**src/rtl/lc3_mem_arb_pkg.sv**
```systemverilog
// Shared types and arbitration helper for the LC-3 fetch/memaccess memory arbiter.
package lc3_mem_arb_pkg;

  typedef enum logic [1:0] {
    IDLE   = 2'd0,
    ACC_IF = 2'd1,
    ACC_DM = 2'd2
  } arb_state_t;

  typedef enum logic {
    SRC_IF = 1'b0,
    SRC_DM = 1'b1
  } arb_src_t;

  localparam int unsigned STARVE_LIMIT = 2;

  // dm wins by default; fetch wins once it has lost STARVE_LIMIT times in a row
  function automatic arb_src_t pick_src(input logic if_req, input logic dm_req,
                                        input logic [1:0] starve_cnt);
    if (if_req && (!dm_req || starve_cnt == 2'(STARVE_LIMIT))) return SRC_IF;
    return SRC_DM;
  endfunction

endpackage

```
**src/rtl/lc3_mem_arb_timer.sv**
```systemverilog
// Access wait counter; expired goes high once MAX_WAIT stalled cycles have elapsed.
module lc3_mem_arb_timer #(
  parameter int unsigned MAX_WAIT = 15
) (
  input  logic clock,
  input  logic reset_n,
  input  logic clear,
  input  logic tick,
  output logic expired
);

  localparam int unsigned CNT_W = $clog2(MAX_WAIT + 1);

  logic [CNT_W-1:0] cnt;

  // Saturating count; clear has priority over tick
  always_ff @(posedge clock or negedge reset_n) begin
    if (!reset_n) begin
      cnt     <= '0;
      expired <= 1'b0;
    end else if (clear) begin
      cnt     <= '0;
      expired <= 1'b0;
    end else if (tick && cnt != CNT_W'(MAX_WAIT)) begin
      cnt     <= cnt + CNT_W'(1);
      expired <= (cnt + CNT_W'(1)) == CNT_W'(MAX_WAIT);
    end
  end

endmodule

```
**src/rtl/lc3_mem_arbiter.sv**
```systemverilog
// Two-requester (fetch / memaccess) arbiter for a shared single-port LC-3 memory.
// Optional access timeout enabled by defining LC3_ARB_TIMEOUT_EN.
module lc3_mem_arbiter
  import lc3_mem_arb_pkg::*;
#(
  parameter int unsigned ADDR_W   = 16,
  parameter int unsigned DATA_W   = 16,
  parameter int unsigned MAX_WAIT = 15
) (
  input  logic              clock,
  input  logic              reset_n,
  input  logic              if_req,
  input  logic [ADDR_W-1:0] if_addr,
  output logic              if_gnt,
  output logic              if_rvalid,
  output logic [DATA_W-1:0] if_rdata,
  input  logic              dm_req,
  input  logic              dm_we,
  input  logic [ADDR_W-1:0] dm_addr,
  input  logic [DATA_W-1:0] dm_wdata,
  output logic              dm_gnt,
  output logic              dm_rvalid,
  output logic [DATA_W-1:0] dm_rdata,
  output logic              mem_en,
  output logic              mem_we,
  output logic [ADDR_W-1:0] mem_addr,
  output logic [DATA_W-1:0] mem_wdata,
  input  logic [DATA_W-1:0] mem_rdata,
  input  logic              mem_ready,
  output logic              busy,
  output logic              timeout_err
);

  if (MAX_WAIT < 1) begin : g_bad_max_wait
    $error("lc3_mem_arbiter: MAX_WAIT must be at least 1");
  end

  arb_state_t state;
  logic [1:0] starve_cnt;
  logic       arb_en;
  arb_src_t   win_c;
  logic       acc_done_c;

  assign win_c = pick_src(if_req, dm_req, starve_cnt);

`ifdef LC3_ARB_TIMEOUT_EN
  logic expired;
  logic timer_clear_c;
  logic timer_tick_c;

  assign timer_clear_c = (state == IDLE);
  assign timer_tick_c  = (state != IDLE) && !mem_ready;
  assign acc_done_c    = mem_ready || expired;

  lc3_mem_arb_timer #(
    .MAX_WAIT(MAX_WAIT)
  ) u_timer (
    .clock  (clock),
    .reset_n(reset_n),
    .clear  (timer_clear_c),
    .tick   (timer_tick_c),
    .expired(expired)
  );
`else
  assign acc_done_c  = mem_ready;
  assign timeout_err = 1'b0;
`endif

  // arb_en holds off arbitration for one edge after reset release
  always_ff @(posedge clock or negedge reset_n) begin
    if (!reset_n) begin
      state      <= IDLE;
      starve_cnt <= 2'd0;
      arb_en     <= 1'b0;
      if_gnt     <= 1'b0;
      if_rvalid  <= 1'b0;
      if_rdata   <= '0;
      dm_gnt     <= 1'b0;
      dm_rvalid  <= 1'b0;
      dm_rdata   <= '0;
      mem_en     <= 1'b0;
      mem_we     <= 1'b0;
      mem_addr   <= '0;
      mem_wdata  <= '0;
      busy       <= 1'b0;
`ifdef LC3_ARB_TIMEOUT_EN
      timeout_err <= 1'b0;
`endif
    end else begin
      arb_en    <= 1'b1;
      if_gnt    <= 1'b0;
      dm_gnt    <= 1'b0;
      if_rvalid <= 1'b0;
      dm_rvalid <= 1'b0;
`ifdef LC3_ARB_TIMEOUT_EN
      timeout_err <= 1'b0;
`endif
      case (state)
        IDLE: begin
          if (arb_en && (if_req || dm_req)) begin
            busy   <= 1'b1;
            mem_en <= 1'b1;
            if (win_c == SRC_IF) begin
              state      <= ACC_IF;
              if_gnt     <= 1'b1;
              mem_addr   <= if_addr;
              mem_we     <= 1'b0;
              mem_wdata  <= '0;
              starve_cnt <= 2'd0;
            end else begin
              state     <= ACC_DM;
              dm_gnt    <= 1'b1;
              mem_addr  <= dm_addr;
              mem_we    <= dm_we;
              mem_wdata <= dm_wdata;
              if (if_req && starve_cnt != 2'(STARVE_LIMIT))
                starve_cnt <= starve_cnt + 2'd1;
            end
          end
        end
        ACC_IF, ACC_DM: begin
          // A timed-out access completes with zero data
          if (acc_done_c) begin
            state  <= IDLE;
            busy   <= 1'b0;
            mem_en <= 1'b0;
            mem_we <= 1'b0;
`ifdef LC3_ARB_TIMEOUT_EN
            timeout_err <= !mem_ready;
`endif
            if (state == ACC_IF) begin
              if_rvalid <= 1'b1;
              if_rdata  <= mem_ready ? mem_rdata : '0;
            end else begin
              dm_rvalid <= 1'b1;
              dm_rdata  <= mem_ready ? mem_rdata : '0;
            end
          end
        end
        default: begin
          state <= IDLE;
          busy  <= 1'b0;
        end
      endcase
    end
  end

endmodule

```
**config.mk**
```make
export PLATFORM = ihp-sg13g2
export DESIGN_NAME = lc3_mem_arbiter
export DESIGN_NICKNAME = d
export VERILOG_FILES = /design/src/rtl/lc3_mem_arb_pkg.sv /design/src/rtl/lc3_mem_arb_timer.sv /design/src/rtl/lc3_mem_arbiter.sv
export SDC_FILE = /design/constraint.sdc
export NUM_CORES = 1
export LEC_CHECK = 0
export BUFFER_PORTS_ARGS = -buffer_cell sg13g2_buf_1
export CAP_MARGIN = 20
export CELL_PAD_IN_SITES_DETAIL_PLACEMENT = 1
export CELL_PAD_IN_SITES_GLOBAL_PLACEMENT = 1
export CORE_MARGIN = 20
export CORE_UTILIZATION = 32
export DETAILED_ROUTE_END_ITERATION = 8
export PLACE_DENSITY_LB_ADDON = 0.1
export SETUP_SLACK_MARGIN = 0.5
export SYNTH_ARGS = -nofsm -noshare
export SYNTH_HDL_FRONTEND = slang
export SYNTH_SLANG_ARGS = --single-unit
```
**constraint.sdc**
```tcl
create_clock -name clock -period 1.5 [get_ports clock]
set_input_delay 0.3 -clock clock [delete_from_list [all_inputs] [get_ports clock]]
set_output_delay 0.3 -clock clock [all_outputs]
set_load 0.01 [all_outputs]
```
**ihp-sg13g2_excerpts/config.mk**
```make
# Excerpt of ihp-sg13g2/config.mk
# The design's config.mk overrides what is set with ?=.
export DONT_USE_CELLS += \
sg13g2_lgcp_1 \
sg13g2_sighold \
sg13g2_slgcp_1 \
sg13g2_dfrbp_2
export IO_PLACER_V ?= Metal2
export IO_PLACER_H ?= Metal3
export MIN_ROUTING_LAYER    ?= Metal2
export MAX_ROUTING_LAYER    ?= Metal5
```
**ihp-sg13g2_excerpts/tech.lef**
```lef
# Excerpt of ihp-sg13g2/lef/sg13g2_tech.lef
LAYER Metal1
  TYPE ROUTING ;
  DIRECTION HORIZONTAL ;
  PITCH 0.42 ;
  WIDTH 0.16 ;
END Metal1
LAYER Metal2
  TYPE ROUTING ;
  DIRECTION VERTICAL ;
  PITCH 0.48 ;
  WIDTH 0.20 ;
END Metal2
LAYER Metal3
  TYPE ROUTING ;
  DIRECTION HORIZONTAL ;
  PITCH 0.42 ;
  WIDTH 0.20 ;
END Metal3
LAYER Metal4
  TYPE ROUTING ;
  DIRECTION VERTICAL ;
  PITCH 0.48 ;
  WIDTH 0.20 ;
END Metal4
LAYER Metal5
  TYPE ROUTING ;
  DIRECTION HORIZONTAL ;
  PITCH 0.42 ;
  WIDTH 0.20 ;
END Metal5
# Excerpt of ihp-sg13g2/lef/sg13g2_stdcell.lef
SITE CoreSite
  CLASS CORE ;
  SIZE 0.48 BY 3.78 ;
END CoreSite
```
**ihp-sg13g2_excerpts/setRC.tcl**
```tcl
# Excerpt of ihp-sg13g2/setRC.tcl
# Resistance in kohm and capacitance in pF, per um of wire. Final timing uses extracted values instead.
set_layer_rc -layer Metal2 -resistance 2.53519E-03 -capacitance 1.69121E-04
set_layer_rc -layer Metal3 -resistance 1.54329E-03 -capacitance 1.82832E-04
set_layer_rc -layer Metal4 -resistance 6.31424E-04 -capacitance 1.66454E-04
set_layer_rc -layer Metal5 -resistance 6.84051E-04 -capacitance 8.57431E-05
set_wire_rc -signal -resistance 2.07259E-03 -capacitance 1.73072E-04
set_wire_rc -clock -resistance 2.48603E-03 -capacitance 1.44812E-04
```
**ihp-sg13g2_excerpts/cells.lib**
```liberty
/* An excerpt, not the whole library; the values are those that the flow read. Cells: for some kinds
   of gate, the type with the most total area after synthesis of run 1. It also covers part of the
   worst setup path after layout of run 1. Some of that path's arcs have their delay table, in full.
   Further tables are examples, with their first few index points only. Other cells, attributes and
   tables are omitted. */
/* ihp-sg13g2/lib/sg13g2_stdcell_typ_1p20V_25C.lib */
library (sg13g2_stdcell_typ_1p20V_25C) {
  delay_model : table_lookup;
  capacitive_load_unit (1,pf);
  leakage_power_unit : "1pW";
  time_unit : "1ns";
  voltage_unit : "1V";
  nom_temperature : 25;
  nom_voltage : 1.2;
  operating_conditions (sg13g2_stdcell_typ_1p20V_25C) {
    process : 1;
    temperature : 25;
    voltage : 1.2;
  }
  lu_table_template (TIMING_DELAY_7x7ds1) {
    variable_1 : input_net_transition;
    variable_2 : total_output_net_capacitance;
  }
  power_lut_template (passive_POWER_7x1ds1) {
    variable_1 : input_transition_time;
  }
  cell (sg13g2_a22oi_1) {
    area : 10.8486;
    cell_leakage_power : 138.865;
    pin (Y) {
      direction : "output";
      function : "!((A1*A2)+(B1*B2))";
    }
    pin (A1) {
      direction : "input";
      capacitance : 0.00310361;
    }
    pin (A2) {
      direction : "input";
      capacitance : 0.00309569;
    }
    pin (B1) {
      direction : "input";
      capacitance : 0.00303787;
    }
    pin (B2) {
      direction : "input";
      capacitance : 0.00301539;
    }
  }
  cell (sg13g2_dfrbpq_1) {
    area : 48.9888;
    cell_leakage_power : 510.516;
    pin (Q) {
      direction : "output";
      function : "IQ";
      timing () {
        related_pin : "CLK";
        timing_sense : non_unate;
        timing_type : rising_edge;
        cell_rise (TIMING_DELAY_7x7ds1) {
          index_1 ("0.0186, 0.0966, 0.174, 0.3294, 0.6408, 1.263, 2.5074");
          index_2 ("0.001, 0.0234, 0.039, 0.0648, 0.108, 0.18, 0.3");
          values ( \
            "0.156312, 0.221556, 0.264872, 0.336742, 0.456284, 0.655461, 0.98727", \
            "0.193883, 0.259702, 0.303134, 0.374646, 0.494267, 0.693571, 1.02603", \
            "0.219552, 0.28525, 0.328671, 0.400172, 0.519756, 0.718981, 1.05283", \
            "0.258003, 0.323679, 0.367198, 0.438686, 0.558207, 0.75734, 1.0894", \
            "0.313349, 0.378983, 0.422406, 0.494019, 0.613563, 0.812697, 1.14462", \
            "0.389671, 0.455303, 0.498808, 0.570266, 0.689911, 0.889149, 1.22102", \
            "0.492522, 0.55849, 0.601935, 0.673454, 0.793027, 0.992345, 1.32417" \
          );
        }
      }
    }
    pin (CLK) {
      direction : "input";
      capacitance : 0.00276968;
      internal_power () {
        rise_power (passive_POWER_7x1ds1) {
          index_1 ("0.0186, 0.0966");
          values ( \
            "0.0110468, 0.0106605" \
          );
        }
      }
    }
    pin (D) {
      direction : "input";
      capacitance : 0.00141962;
    }
    pin (RESET_B) {
      direction : "input";
      capacitance : 0.00508666;
    }
    ff (IQ,IQN) {
      clear : "RESET_B'";
      clocked_on : "CLK";
      next_state : "D";
    }
  }
  cell (sg13g2_inv_1) {
    area : 5.4432;
    cell_leakage_power : 63.0032;
    pin (Y) {
      direction : "output";
      function : "!(A)";
    }
    pin (A) {
      direction : "input";
      capacitance : 0.00286745;
    }
  }
  cell (sg13g2_mux2_1) {
    area : 18.144;
    cell_leakage_power : 246.339;
    pin (X) {
      direction : "output";
      function : "(!S*A0)+(S*A1)";
    }
    pin (A0) {
      direction : "input";
      capacitance : 0.00278055;
    }
    pin (A1) {
      direction : "input";
      capacitance : 0.00288461;
    }
    pin (S) {
      direction : "input";
      capacitance : 0.00505031;
    }
  }
  cell (sg13g2_nor4_2) {
    area : 21.7728;
    pin (Y) {
      direction : "output";
      function : "!(A+B+C+D)";
      timing () {
        related_pin : "D";
        timing_sense : negative_unate;
        timing_type : combinational;
        cell_rise (TIMING_DELAY_7x7ds1) {
          index_1 ("0.0186, 0.0966, 0.174, 0.3294, 0.6408, 1.263, 2.5074");
          index_2 ("0.001, 0.0468, 0.078, 0.1296, 0.216, 0.36, 0.6");
          values ( \
            "0.0622659, 0.339914, 0.524625, 0.829638, 1.33947, 2.18925, 3.60652", \
            "0.0865372, 0.365531, 0.550956, 0.856861, 1.36738, 2.21835, 3.6346", \
            "0.10441, 0.392836, 0.578081, 0.88404, 1.39485, 2.24543, 3.66182", \
            "0.129409, 0.45039, 0.636735, 0.941819, 1.453, 2.30386, 3.72115", \
            "0.166101, 0.55329, 0.753328, 1.06395, 1.57442, 2.42375, 3.84058", \
            "0.220015, 0.705173, 0.942359, 1.28658, 1.81679, 2.66525, 4.07752", \
            "0.301002, 0.919793, 1.21571, 1.63282, 2.23821, 3.14494, 4.57077" \
          );
        }
      }
    }
    pin (A) {
      direction : "input";
      capacitance : 0.00575888;
    }
    pin (B) {
      direction : "input";
      capacitance : 0.00571716;
    }
    pin (C) {
      direction : "input";
      capacitance : 0.00567206;
    }
    pin (D) {
      direction : "input";
      capacitance : 0.00553397;
    }
  }
  cell (sg13g2_o21ai_1) {
    area : 9.072;
    cell_leakage_power : 126.64;
    pin (Y) {
      direction : "output";
      function : "!((A1+A2)*B1)";
    }
    pin (A1) {
      direction : "input";
      capacitance : 0.00337155;
    }
    pin (A2) {
      direction : "input";
      capacitance : 0.0033406;
    }
    pin (B1) {
      direction : "input";
      capacitance : 0.00320963;
    }
  }
  cell (sg13g2_or3_2) {
    area : 14.5152;
    pin (X) {
      direction : "output";
      function : "(A+B+C)";
      timing () {
        related_pin : "B";
        timing_sense : positive_unate;
        timing_type : combinational;
        cell_fall (TIMING_DELAY_7x7ds1) {
          index_1 ("0.0186, 0.0966, 0.174, 0.3294, 0.6408, 1.263, 2.5074");
          index_2 ("0.001, 0.0468, 0.078, 0.1296, 0.216, 0.36, 0.6");
          values ( \
            "0.162252, 0.253196, 0.29382, 0.355497, 0.453527, 0.613858, 0.880199", \
            "0.19095, 0.282222, 0.323342, 0.384695, 0.482738, 0.643483, 0.909409", \
            "0.214567, 0.306466, 0.347586, 0.409424, 0.507473, 0.668036, 0.934152", \
            "0.253358, 0.348234, 0.390093, 0.45225, 0.550885, 0.711587, 0.977972", \
            "0.3108, 0.411926, 0.454646, 0.517968, 0.616838, 0.777972, 1.0444", \
            "0.388263, 0.501672, 0.546548, 0.610675, 0.710829, 0.871315, 1.13769", \
            "0.493124, 0.62597, 0.676313, 0.744563, 0.846058, 1.00856, 1.27469" \
          );
        }
      }
    }
    pin (A) {
      direction : "input";
      capacitance : 0.00258569;
    }
    pin (B) {
      direction : "input";
      capacitance : 0.00252154;
    }
    pin (C) {
      direction : "input";
      capacitance : 0.00239671;
    }
  }
}
```
# ---- The excerpt's cells in the synthesized netlist of run 1
# cell_type n total_area_um2
set synth_cells_by_type {}
lappend synth_cells_by_type {dfrbpq_1 76 3723.1}
lappend synth_cells_by_type {mux2_1 32 580.6}
lappend synth_cells_by_type {inv_1 37 201.4}
lappend synth_cells_by_type {o21ai_1 21 190.5}
lappend synth_cells_by_type {a22oi_1 17 184.4}
lappend synth_cells_by_type {or3_2 2 29.0}
lappend synth_cells_by_type {{other types (19)} 89 941.7}
lappend synth_cells_by_type {total 274 5850.8}

# ---- Cell delays on the worst setup path of the routed design of run 1
# With extracted wires. A load is pins plus wire; the timer also models wire resistance, so a delay can differ from the table's value at that load.
dict set report layout_path_start {
  path_type {register to register}
  launch_clock_arrival_ns 0.3251
}
# cell_type arc edge_in_out input_wire_delay_ns in_slew_ns output_load_pF cell_delay_ns
set layout_path_arcs {}
lappend layout_path_arcs {dfrbpq_1 CLK->Q rise->rise 0.0000 0.0336 0.0039 0.1719}
lappend layout_path_arcs {o21ai_1 B1->Y rise->fall 0.0000 0.0274 0.0063 0.0558}
lappend layout_path_arcs {or3_2 B->X fall->fall 0.0001 0.0579 0.0373 0.2483}
lappend layout_path_arcs {buf_1 A->X fall->fall 0.0003 0.0979 0.0041 0.0936}
lappend layout_path_arcs {buf_1 A->X fall->fall 0.0000 0.0252 0.0109 0.0798}
lappend layout_path_arcs {nor4_2 D->Y fall->rise 0.0001 0.0423 0.0068 0.1049}
lappend layout_path_arcs {a21o_1 B1->X rise->rise 0.0001 0.1188 0.0033 0.1002}
dict set report layout_path_end {
  arrival_time_ns 1.1802
  t_required_ns 1.7116
  path_slack_ns 0.5314
}

==> key figures, run 1 <==
Layout
  – Layout net count: 538
  – FILL cells: 1232
  – Final core utilization: 42.1%
  – Antenna diode count: 0
  – Area grow syn2layout: 28.4%
  – Final Instance Area: 0.00752 sq mm
  – Share of cells above drive strength 1: 10.9%

Drt
  – Detailed-route vias per instance: 5.28
  – Initial detailed-routing violation count: 61
  – First-pass iteration count of the detailed router: 4
  – Detail Route Antenna Nets: 0
  – DRC Markers: 0
  – Total number of vias: 2483
  – Final wirelength: 13400 um
  – WL/cell: 28.4 um

Floorplanning
  – Area of the core: 0.0178 sq mm
  – Site row count: 35
  – Die width: 175 um
  – Die footprint: 0.0307 sq mm
  – Initial core utilization: 32.8%
  – Die Y: 175 um
  – Taps Inserted: 0
  – I/O pins: 142

Worst setup path
  – Critical Path RT: 1.71 ns
  – Worst Reg-to-Reg Cells: 6
  – Worst path top cell family by delay: simple AND/OR/NAND/NOR gates
  – Most frequent CP cell: buf_1
  – Worst R2R Start: arb_en
  – CP bufs+invs: 2
  – CP max-delay cell: or3_2
  – Register-to-Register Setup Slack: 0.53 ns
  – Cell-by-cell trace of the critical path: o21ai_1, or3_2, buf_1, buf_1, nor4_2, a21o_1
  – CP max FO: 6
  – WS Path Type: register to register
  – CP startpoint kind: register
  – CP Data Arrival Time: 1.18 ns
  – CP Capture Type: register
  – Reg-to-reg endpoint: starve_cnt[0]
  – CP max stage delay: 0.25 ns

Yosys
  – Mapped Cells: 274
  – Area leader, netlist: dfrbpq_1
  – Post-synth top area share: 63.6%
  – #FFs+latches synth: 76
  – Top_reg_cell synth: dfrbpq_1
  – Mapped Area: 0.00585 sq mm
  – Synth warnings: 1
  – Most frequent cell after synthesis: dfrbpq_1
  – Post-synthesis net count: 344
  – Register area share after synthesis: 63.6%
  – Synth area leaders: dfrbpq_1 64%, mux2_1 9.9%, inv_1 3.4%, o21ai_1 3.3%, a22oi_1 3.2%
  – Commonest cells post-synth: 76 x dfrbpq_1, 37 x inv_1, 32 x mux2_1, 21 x o21ai_1, 20 x nand2_1
  – Mean Syn Cell Area: 21.4 sq um
  – Netlist cell types: 25

Timing
  – Fin. Hold Viols: 0
  – # setup viols final: 0
  – Relative slew slack: 90.8%
  – Final TNS setup: 0 ns
  – Worst-Margin Slew: 0.232 ns
  – Fin crit share: 64.6%
  – Clock Skew: 0.00531 ns
  – RSZ-0062 raised after global routing: true
  – Achievable frequency: 1030 MHz
  – Max Transition Viols Final: 0
  – Worst Setup Slack, final: 0.531 ns
  – Max-fanout violation count: 1
  – Tmin final: 0.969 ns

GRT
  – Number of global-route vias before repair: 2831
  – Initial antenna violation count: 0
  – Total grt overflow: 0
  – Largest net degree at the start of global routing: 17
  – First-pass GRT wire length: 20100 um
  – GRT Total Usage: 5.97%

Clock tree
  – CTS Buf Count: 17
  – Clock slew at reported path FFs: 0.03 ns
  – CTS sink count: 76
  – Max H-tree Level: 4
  – # hold bufs at CTS: 0
  – Root Driver: buf_4
  – Worst skew pair latency: 0.33 ns
  – CTS Buffer Depth: 2
  – CTS tree: built

Worst hold path
  – Hold endpoint: mem_we
  – Worst Hold Depth: 3
  – Hold wc startpoint: dm_we
  – Worst hold path type: primary input to register

Pwr
  – Net Switching: 1.46 mW
  – Sw frac: 21.8%
  – Logic pwr share: 20.2%
  – Peak supply drop: 5.09 mV
  – Static leakage: 650 nW
  – Power, Total: 6.70 mW
  – Clk pwr share: 19.9%
  – Pint: 5.24 mW
  – Seq pwr share: 59.9%
  – Power density over the cells: 891 mW/mm^2

Placed design
  – PortBufs: 140
  – DP Worst Slack: 0.198 ns
  – Detailed Place HPWL: 10800 um
  – Placed cell area: 0.00694 sq mm
  – RD Place Congestion: 0.537

Flow run
  – MaxCap Viol Count: 0

Status
  – Outcome: finished, violations left
  – Failing checks: max-fanout violations
-- kinds of logic after synthesis --
kind of cell	count (synthesis)	synth area share, %
muxes	32	9.92
DFF	76	63.6
other	2	0.248
buffers and inverters	54	8.59
AOI/OAI and AO/OA	58	9.57
and+or+nand+nor	52	8.03
-- cells in the final DEF (no fill, tap or decap), drive strengths merged --
master / n
buf: 209
dfrbpq: 76
inv: 41
mux2: 32
o21ai: 21
nand2: 20
a21oi: 19
nand2b: 18
a22oi: 17
nand3b: 4
nor2: 3
nor3: 2
or3: 2
nand3: 1
and2: 1
nor4: 1
a21o: 1
tielo: 1
tiehi: 1
-- flip-flops by register name, summed over array words and instances, names as in the netlist --
signal,cells
if_rvalid,1
if_gnt,1
mem_en,1
mem_we,1
mem_wdata,16
mem_addr,16
state,2
arb_en,1
dm_gnt,1
starve_cnt,2
if_rdata,16
dm_rdata,16
dm_rvalid,1
busy,1
-- layout make-up --
| cell class | instances | area, sq um | share of cell area [%] |
|---|---|---|---|
| clock inverter | 4 | 21.8 | 0.290 |
| clock buffer | 17 | 392 | 5.21 |
| tie | 2 | 14.5 | 0.193 |
| timing repair buffer | 192 | 1500 | 20.0 |
| multi-input combinational | 142 | 1650 | 22.0 |
| inverter | 37 | 201 | 2.68 |
| sequential | 76 | 3730 | 49.6 |
-- per-layer routing --
| layer | up-vias | part of all wire, % | routed length [um] | track usage [%] |
|---|---|---|---|---|
| Metal1 | 1361 | - | - | - |
| Metal3 | 7 | 46 | 6170 | 10.0 |
| Metal5 | - | 0 | 0 | 0 |
| Metal2 | 1115 | 53 | 7100 | 14.4 |
| Metal4 | 0 | 0.62 | 83 | 0 |
-- power groups by stage --
stage | logic, mW | registers, mW | clock network, mW
5_1_grt | 1.52 | 4.07 | 1.46
3_3_place_gp | 1.33 | 4.03 | 0
6_report | 1.36 | 4.01 | 1.33
4_1_cts | 1.38 | 4.02 | 1.37
2_1_floorplan | 0.586 | 4.14 | 0
3_5_place_dp | 1.36 | 4.03 | 0
-- how the worst max path moves through the flow --
stage / startpoint / endpoint / slack (ns) / depth (start not counted)
2_1_floorplan: if_req / starve_cnt[1] / 0.50 / 6
3_3_place_gp: if_req / mem_addr[13] / 0.23 / 7
3_5_place_dp: if_req / mem_wdata[1] / 0.20 / 7
4_1_cts: starve_cnt[0] / mem_addr[9] / 0.50 / 6
5_1_grt: starve_cnt[0] / mem_addr[11] / 0.47 / 6
6_report: arb_en / starve_cnt[0] / 0.53 / 6
-- worst register-to-register path: cells and delay by family, from the launching register on --
family	cells	stage delay [ns]
flip-flops	1	0.17
AO/OA/AOI/OAI	2	0.16
AND/OR/NAND/NOR	2	0.35
buffers and inverters	2	0.17
-- what timing repair did --
| action | CTS | global route |
|---|---|---|
| pin swaps | 4 | 2 |
| resized for setup | 5 | 20 |
| hold endpoints to repair | 0 | 0 |
| setup buffers | 6 | 3 |
| endpoints found under the setup margin | 52 | 54 |
-- stage by stage --
step	cells	hold slack [ns]
4_1_cts	467	0.126
6_report	470	0.137
2_1_floorplan	274	0.278
3_3_place_gp	440	0.270
5_1_grt	470	0.106
3_5_place_dp	440	0.277
Note: power is estimated with default switching activity, not from simulation.
==> run 2: changes to the inputs <==
Settings changed: ABC_AREA from default to 1.
Clock period 1.5 ns to 0.9 ns, I/O delays scaled along.
==> run 2 against run 1 <==
  * Setup slack worse by 0.56 ns
  * Area after synthesis is 2.5% higher
  * Wire length is 24% higher
  * Synthesized cell count is 33% higher
  * Count of clock-buffer cells in the layout is 11 higher
  * The flow finishes with violations (max-fanout violations, negative setup slack)
  * Final cell count is 43% higher
  * Highest routed layer unchanged
  * Critical endpoint is now mem_wdata[11]
  * Power is 110% higher
  * Non-clock buffer count is 101 higher
  * Fmax is 4.0% higher
  * Flip-flop and latch count stayed put
  * Combinational power grew to 3.4 times the previous value
==> key figures, run 2 <==
Status
  – Outcome: finished, violations left
  – Failing checks: max-fanout violations, negative setup slack

Floorplanning
  – Die footprint: 0.0313 sq mm
  – Die width: 177 um
  – Area of the core: 0.0180 sq mm
  – Site row count: 35
  – Initial core utilization: 33.2%
  – Die Y: 177 um
  – I/O pins: 142
  – Taps Inserted: 0

Worst setup path
  – CP bufs+invs: 3
  – CP max stage delay: 0.18 ns
  – CP startpoint kind: register
  – Critical Path RT: 1.10 ns
  – CP Capture Type: register
  – Cell-by-cell trace of the critical path: nor2_2, nand3_1, buf_2, nor2_2, buf_8, buf_8, nand2_1, o21ai_1
  – CP max-delay cell: dfrbpq_1
  – Worst path top cell family by delay: buffers and inverters
  – CP Data Arrival Time: 1.13 ns
  – CP max FO: 7
  – WS Path Type: register to register

Yosys
  – Top_reg_cell synth: dfrbpq_1
  – Register area share after synthesis: 62.1%
  – Mapped Cells: 365
  – #FFs+latches synth: 76
  – Post-synth top area share: 62.1%
  – Mean Syn Cell Area: 16.4 sq um
  – Commonest cells post-synth: 115 x nand2_1, 76 x dfrbpq_1, 42 x inv_1, 39 x o21ai_1, 21 x nor2_1
  – Netlist cell types: 18
  – Area leader, netlist: dfrbpq_1
  – Most frequent cell after synthesis: nand2_1
  – Mapped Area: 0.00600 sq mm
  – Synth warnings: 1
  – Post-synthesis net count: 435
  – Synth area leaders: dfrbpq_1 62%, nand2_1 14%, o21ai_1 5.9%, inv_1 3.8%, nand3_1 2.9%

Pwr
  – Logic pwr share: 33.2%
  – Net Switching: 3.33 mW
  – Power density over the cells: 1410 mW/mm^2
  – Peak supply drop: 17.4 mV
  – Sw frac: 23.6%
  – Pint: 10.8 mW
  – Static leakage: 528 nW
  – Seq pwr share: 49.4%
  – Clk pwr share: 17.4%
  – Power, Total: 14.1 mW

Drt
  – Total number of vias: 3241
  – Detail Route Antenna Nets: 0
  – Routed length on Metal2: 9840 um
  – Detailed-route vias per instance: 4.82
  – WL/cell: 24.7 um
  – First-pass iteration count of the detailed router: 4
  – Wire length on Metal3: 6660 um
  – Initial detailed-routing violation count: 99
  – Metal4 Routed Length: 103 um
  – DRC Markers: 0
  – Final wirelength: 16600 um

Clock tree
  – CTS Buffer Depth: 2
  – CTS sink count: 76
  – Worst skew pair latency: 0.33 ns
  – Max H-tree Level: 4
  – CTS tree: built
  – Root Driver: buf_4
  – Clock slew at reported path FFs: 0.04 ns
  – CTS Buf Count: 17

Layout
  – FILL cells: 1207
  – Antenna diode count: 0
  – Layout net count: 729
  – Share of cells above drive strength 1: 40.0%
  – Commonest non-fill, non-tap cell in the layout: buf_1
  – Final core utilization: 55.4%
  – Area grow syn2layout: 66.7%
  – Commonest non-fill, non-tap cells in the layout: 183 x buf_1, 79 x buf_8, 63 x nand2_2, 63 x nand2_1, 51 x buf_2

GRT
  – Initial antenna violation count: 0
  – First-pass GRT wire length: 24900 um
  – Largest net degree at the start of global routing: 17
  – Number of global-route vias before repair: 3608
  – GRT Total Usage: 7.15%
  – Total grt overflow: 0

Timing
  – Clock Skew: 0.00709 ns
  – RSZ-0062 raised after global routing: true
  – Final TNS setup: -0.206 ns
  – Max Transition Viols Final: 0
  – Worst-Margin Slew: 0.187 ns
  – Worst Setup Slack, final: -0.0316 ns
  – Max-fanout violation count: 1
  – Tmin final: 0.932 ns
  – Fin. Hold Viols: 0
  – # setup viols final: 16
  – Relative slew slack: 92.5%
  – Hold Slack: 0.00443 ns
  – Achievable frequency: 1070 MHz
  – Fin crit share: 104%

Placed design
  – PortBufs: 140
  – RD Place Congestion: 0.540
  – Detailed Place HPWL: 12200 um

Worst hold path
  – Worst hold path type: primary input to register

Flow run
  – MaxCap Viol Count: 0
-- run 2: metal layers --
metal	track usage [%]	vias up	share of wire (%)
Metal5	0	-	0
Metal4	0	0	0.62
Metal3	10.8	20	40
Metal2	18.7	1421	59
Metal1	-	1800	-
-- run 2: timing repair --
item	4_1_cts	5_1_grt
gates resized for setup	144	97
setup endpoints to repair	197	152
pin swaps	8	10
setup buffers	66	26
endpoints found under the hold margin	2	4
-- run 2: cell type report --
class / instances / area, sq um / share of cell area, %
clock buffer: 28 / 472 / 4.72
clock inverter: 4 / 21.8 / 0.218
inverter: 43 / 258 / 2.58
multi-input combinational: 226 / 2110 / 21.1
sequential: 76 / 3800 / 38.0
tie: 2 / 14.5 / 0.145
timing repair buffer: 293 / 3330 / 33.3
-- run 2: kinds of logic after synthesis --
family | Yosys count | synth area share, %
and+or+nand+nor | 168 | 21.7
xor gates and xnor gates | 1 | 0.242
other | 2 | 0.242
buffers and inverters | 61 | 7.05
AOI/OAI and AO/OA | 57 | 8.68
DFF | 76 | 62.1
-- run 2: final timing paths --
path | cells after the start | to | slack, ns | from
max | 8 | mem_wdata[11] | -0.03 | state[0]
min | 3 | mem_wdata[14] | 0.004 | dm_wdata[14]
max reg2reg | 8 | mem_wdata[11] | -0.03 | state[0]
min reg2reg | 2 | if_rdata[5] | 0.31 | if_rdata[5]
max in group asynchronous | 4 | mem_wdata[11] | 0.51 | reset_n
min in group asynchronous | 1 | dm_rdata[4] | 0.08 | reset_n
-- run 2: worst reg2reg max path, stage by stage (launching register included) --
cell	delay, ns
dfrbpq_1	0.18
nor2_2	0.07
nand3_1	0.10
buf_2	0.12
nor2_2	0.07
buf_8	0.10
buf_8	0.08
nand2_1	0.05
o21ai_1	0.05
-- run 2: metrics by stage --
stage	instance area (sq um)	cells	setup WS [ns]
detailed placement	7640	548	-0.218
CTS	9240	646	-0.0153
global route	10000	672	-0.0753
floorplan	6180	365	-0.0213
finish	10000	672	-0.0316
global placement	7640	548	-0.166
-- run 2: power by group through the flow --
stage | clock network, mW | registers (mW) | logic [mW]
after floorplan | 0 | 6.96 | 1.03
after CTS | 2.50 | 6.82 | 3.94
after global placement | 0 | 6.78 | 2.55
final | 2.45 | 6.96 | 4.68
after detailed placement | 0 | 6.78 | 2.63
after global routing | 2.64 | 7.07 | 5.12
==> run 3: changes to the inputs <==
Settings changed: CTS_BUF_LIST from default to sg13g2_buf_8.
Clock period 0.9 ns to 1.2 ns, I/O delays scaled along.
==> run 3 against run 2 <==
  * The run ends with max-fanout violations unresolved
  * Hold slack gained 0.17 ns
  * Largest cell class is now non-clock buffers
  * Wire length grew 8.1%
  * Setup slack gained 0.23 ns
  * Flip-flop and latch count stayed put
  * Non-clock buffer count grew 13
  * Largest power group unchanged
  * Die area is the same
  * Count of clock-buffer cells in the layout decreased by 11
  * Global-route usage grew 0.35 points
  * Utilization is 3.0 points higher
  * Critical path depth stayed put
  * Power is 23% lower
  * Clock power fell by 26%
==> key figures, run 3 (same netlist as run 2, synthesis figures left out) <==
Timing
  – Max-fanout violation count: 1
  – Fin crit share: 83.5%
  – Worst Setup Slack, final: 0.198 ns
  – Fin. Hold Viols: 0
  – Tmin final: 1.00 ns
  – Achievable frequency: 998 MHz
  – Final TNS setup: 0 ns
  – Clock Skew: 0.00424 ns
  – Worst-Margin Slew: 0.244 ns
  – Relative slew slack: 90.3%
  – # setup viols final: 0
  – Max Transition Viols Final: 0
  – RSZ-0062 raised after global routing: true

Worst setup path
  – CP Capture Type: register
  – Worst Reg-to-Reg Cells: 8
  – CP startpoint kind: register
  – Worst setup path start: state[1]
  – Critical Path Sink: mem_wdata[14]
  – Register-to-Register Setup Slack: 0.20 ns
  – Worst R2R Start: state[1]
  – CP max FO: 7
  – Critical Path RT: 1.29 ns
  – CP Data Arrival Time: 1.10 ns
  – Reg-to-reg endpoint: mem_wdata[14]
  – WS Path Type: register to register

Clock tree
  – Max H-tree Level: 4
  – Worst skew pair latency: 0.23 ns
  – CTS sink count: 76
  – Root Driver: buf_8
  – CTS Buffer Depth: 2
  – CTS Buf Count: 17
  – CTS tree: built
  – Clock slew at reported path FFs: 0.03 ns

Pwr
  – Sw frac: 24.4%
  – Pint: 8.21 mW
  – Clk pwr share: 16.8%
  – Logic pwr share: 35.1%
  – Static leakage: 505 nW
  – Power density over the cells: 1030 mW/mm^2
  – Seq pwr share: 48.2%
  – Peak supply drop: 14.8 mV
  – Net Switching: 2.65 mW
  – Power, Total: 10.9 mW

Drt
  – Detail Route Antenna Nets: 0
  – Detailed-route vias per instance: 4.90
  – Final wirelength: 18000 um
  – First-pass iteration count of the detailed router: 4
  – Total number of vias: 3351
  – WL/cell: 26.2 um
  – Initial detailed-routing violation count: 105
  – DRC Markers: 0

Flow run
  – MaxCap Viol Count: 0

Floorplanning
  – Site row count: 35
  – Die footprint: 0.0313 sq mm
  – I/O pins: 142
  – Initial core utilization: 33.2%
  – Taps Inserted: 0
  – Die Y: 177 um
  – Area of the core: 0.0180 sq mm
  – Die width: 177 um

Layout
  – FILL cells: 1199
  – Commonest non-fill, non-tap cell in the layout: buf_1
  – Final Instance Area: 0.0105 sq mm
  – Area grow syn2layout: 75.7%
  – Multi-input logic area: 0.00214 sq mm
  – Antenna diode count: 0
  – Commonest non-fill, non-tap cells in the layout: 176 x buf_1, 82 x buf_8, 64 x nand2_1
  – Final core utilization: 58.4%
  – Register Area: 0.00379 sq mm
  – Layout net count: 742
  – Share of cells above drive strength 1: 41.5%

Placed design
  – PortBufs: 140
  – DP Worst Slack: -0.0278 ns
  – Placed cell area: 0.00745 sq mm
  – Detailed Place HPWL: 12100 um
  – RD Place Congestion: 0.549

Status
  – Failing checks: max-fanout violations
  – Outcome: finished, violations left

Worst hold path
  – Worst hold path type: primary input to register

GRT
  – Number of global-route vias before repair: 3659
  – Largest net degree at the start of global routing: 17
  – Initial antenna violation count: 0
  – First-pass GRT wire length: 26200 um
  – GRT Total Usage: 7.50%
  – Total grt overflow: 0
## run 3: layout make-up
type,count,area share (%)
Inverter,43,2.50
Timing Repair Buffer,306,36.5
Multi-Input combinational cell,226,20.3
Sequential cell,76,36.0
Clock inverter,14,0.723
Tie cell,2,0.138
Clock buffer,17,3.81
## run 3: critical path: stages (launching register included)
cell and delay (ns):
dfrbpq_2 0.20, nor2_2 0.06, nand3_1 0.14, buf_2 0.13, nor2_2 0.06, buf_8 0.10
buf_2 0.08, nand2_1 0.05, o21ai_1 0.05
## run 3: layer usage
layer	vias up	GRT usage [%]	wire (um)
Metal3	32	10.9	7010
Metal1	1821	-	-
Metal4	0	0	221
Metal5	-	0	0
Metal2	1498	20.2	10700
## run 3: stage by stage
| step | hold WS (ns) | cells |
|---|---|---|
| after floorplan | 0.290 | 365 |
| after global placement | 0.278 | 536 |
| after detailed placement | 0.279 | 536 |
| after CTS | 0.161 | 654 |
| after global routing | 0.157 | 684 |
| final | 0.175 | 684 |
## run 3: power by group through the flow
stage | logic (mW) | registers [mW] | clock network, mW
floorplan | 0.771 | 5.22 | 0
global placement | 1.81 | 5.08 | 0
detailed placement | 1.87 | 5.08 | 0
CTS | 3.15 | 5.15 | 1.85
global route | 4.12 | 5.31 | 1.95
finish | 3.81 | 5.23 | 1.82
## run 3: how the worst min path moves through the flow
| stage | start | endpoint | slack (ns) | cells after the start |
|---|---|---|---|---|
| after floorplan | busy | busy | 0.29 | 2 |
| after global routing | dm_wdata[8] | mem_wdata[8] | 0.16 | 3 |
| final | dm_wdata[8] | mem_wdata[8] | 0.17 | 3 |
| after CTS | dm_wdata[6] | mem_wdata[6] | 0.16 | 3 |
| after detailed placement | if_rdata[13] | if_rdata[13] | 0.28 | 2 |
| after global placement | if_rdata[3] | if_rdata[3] | 0.28 | 2 |
## run 3: timing repair
item | 4_1_cts | 5_1_grt
hold buffers | 0 | 0
resized for setup | 203 | 94
setup buffers | 87 | 30
pin swaps | 13 | 15
endpoints found under the setup margin | 146 | 149
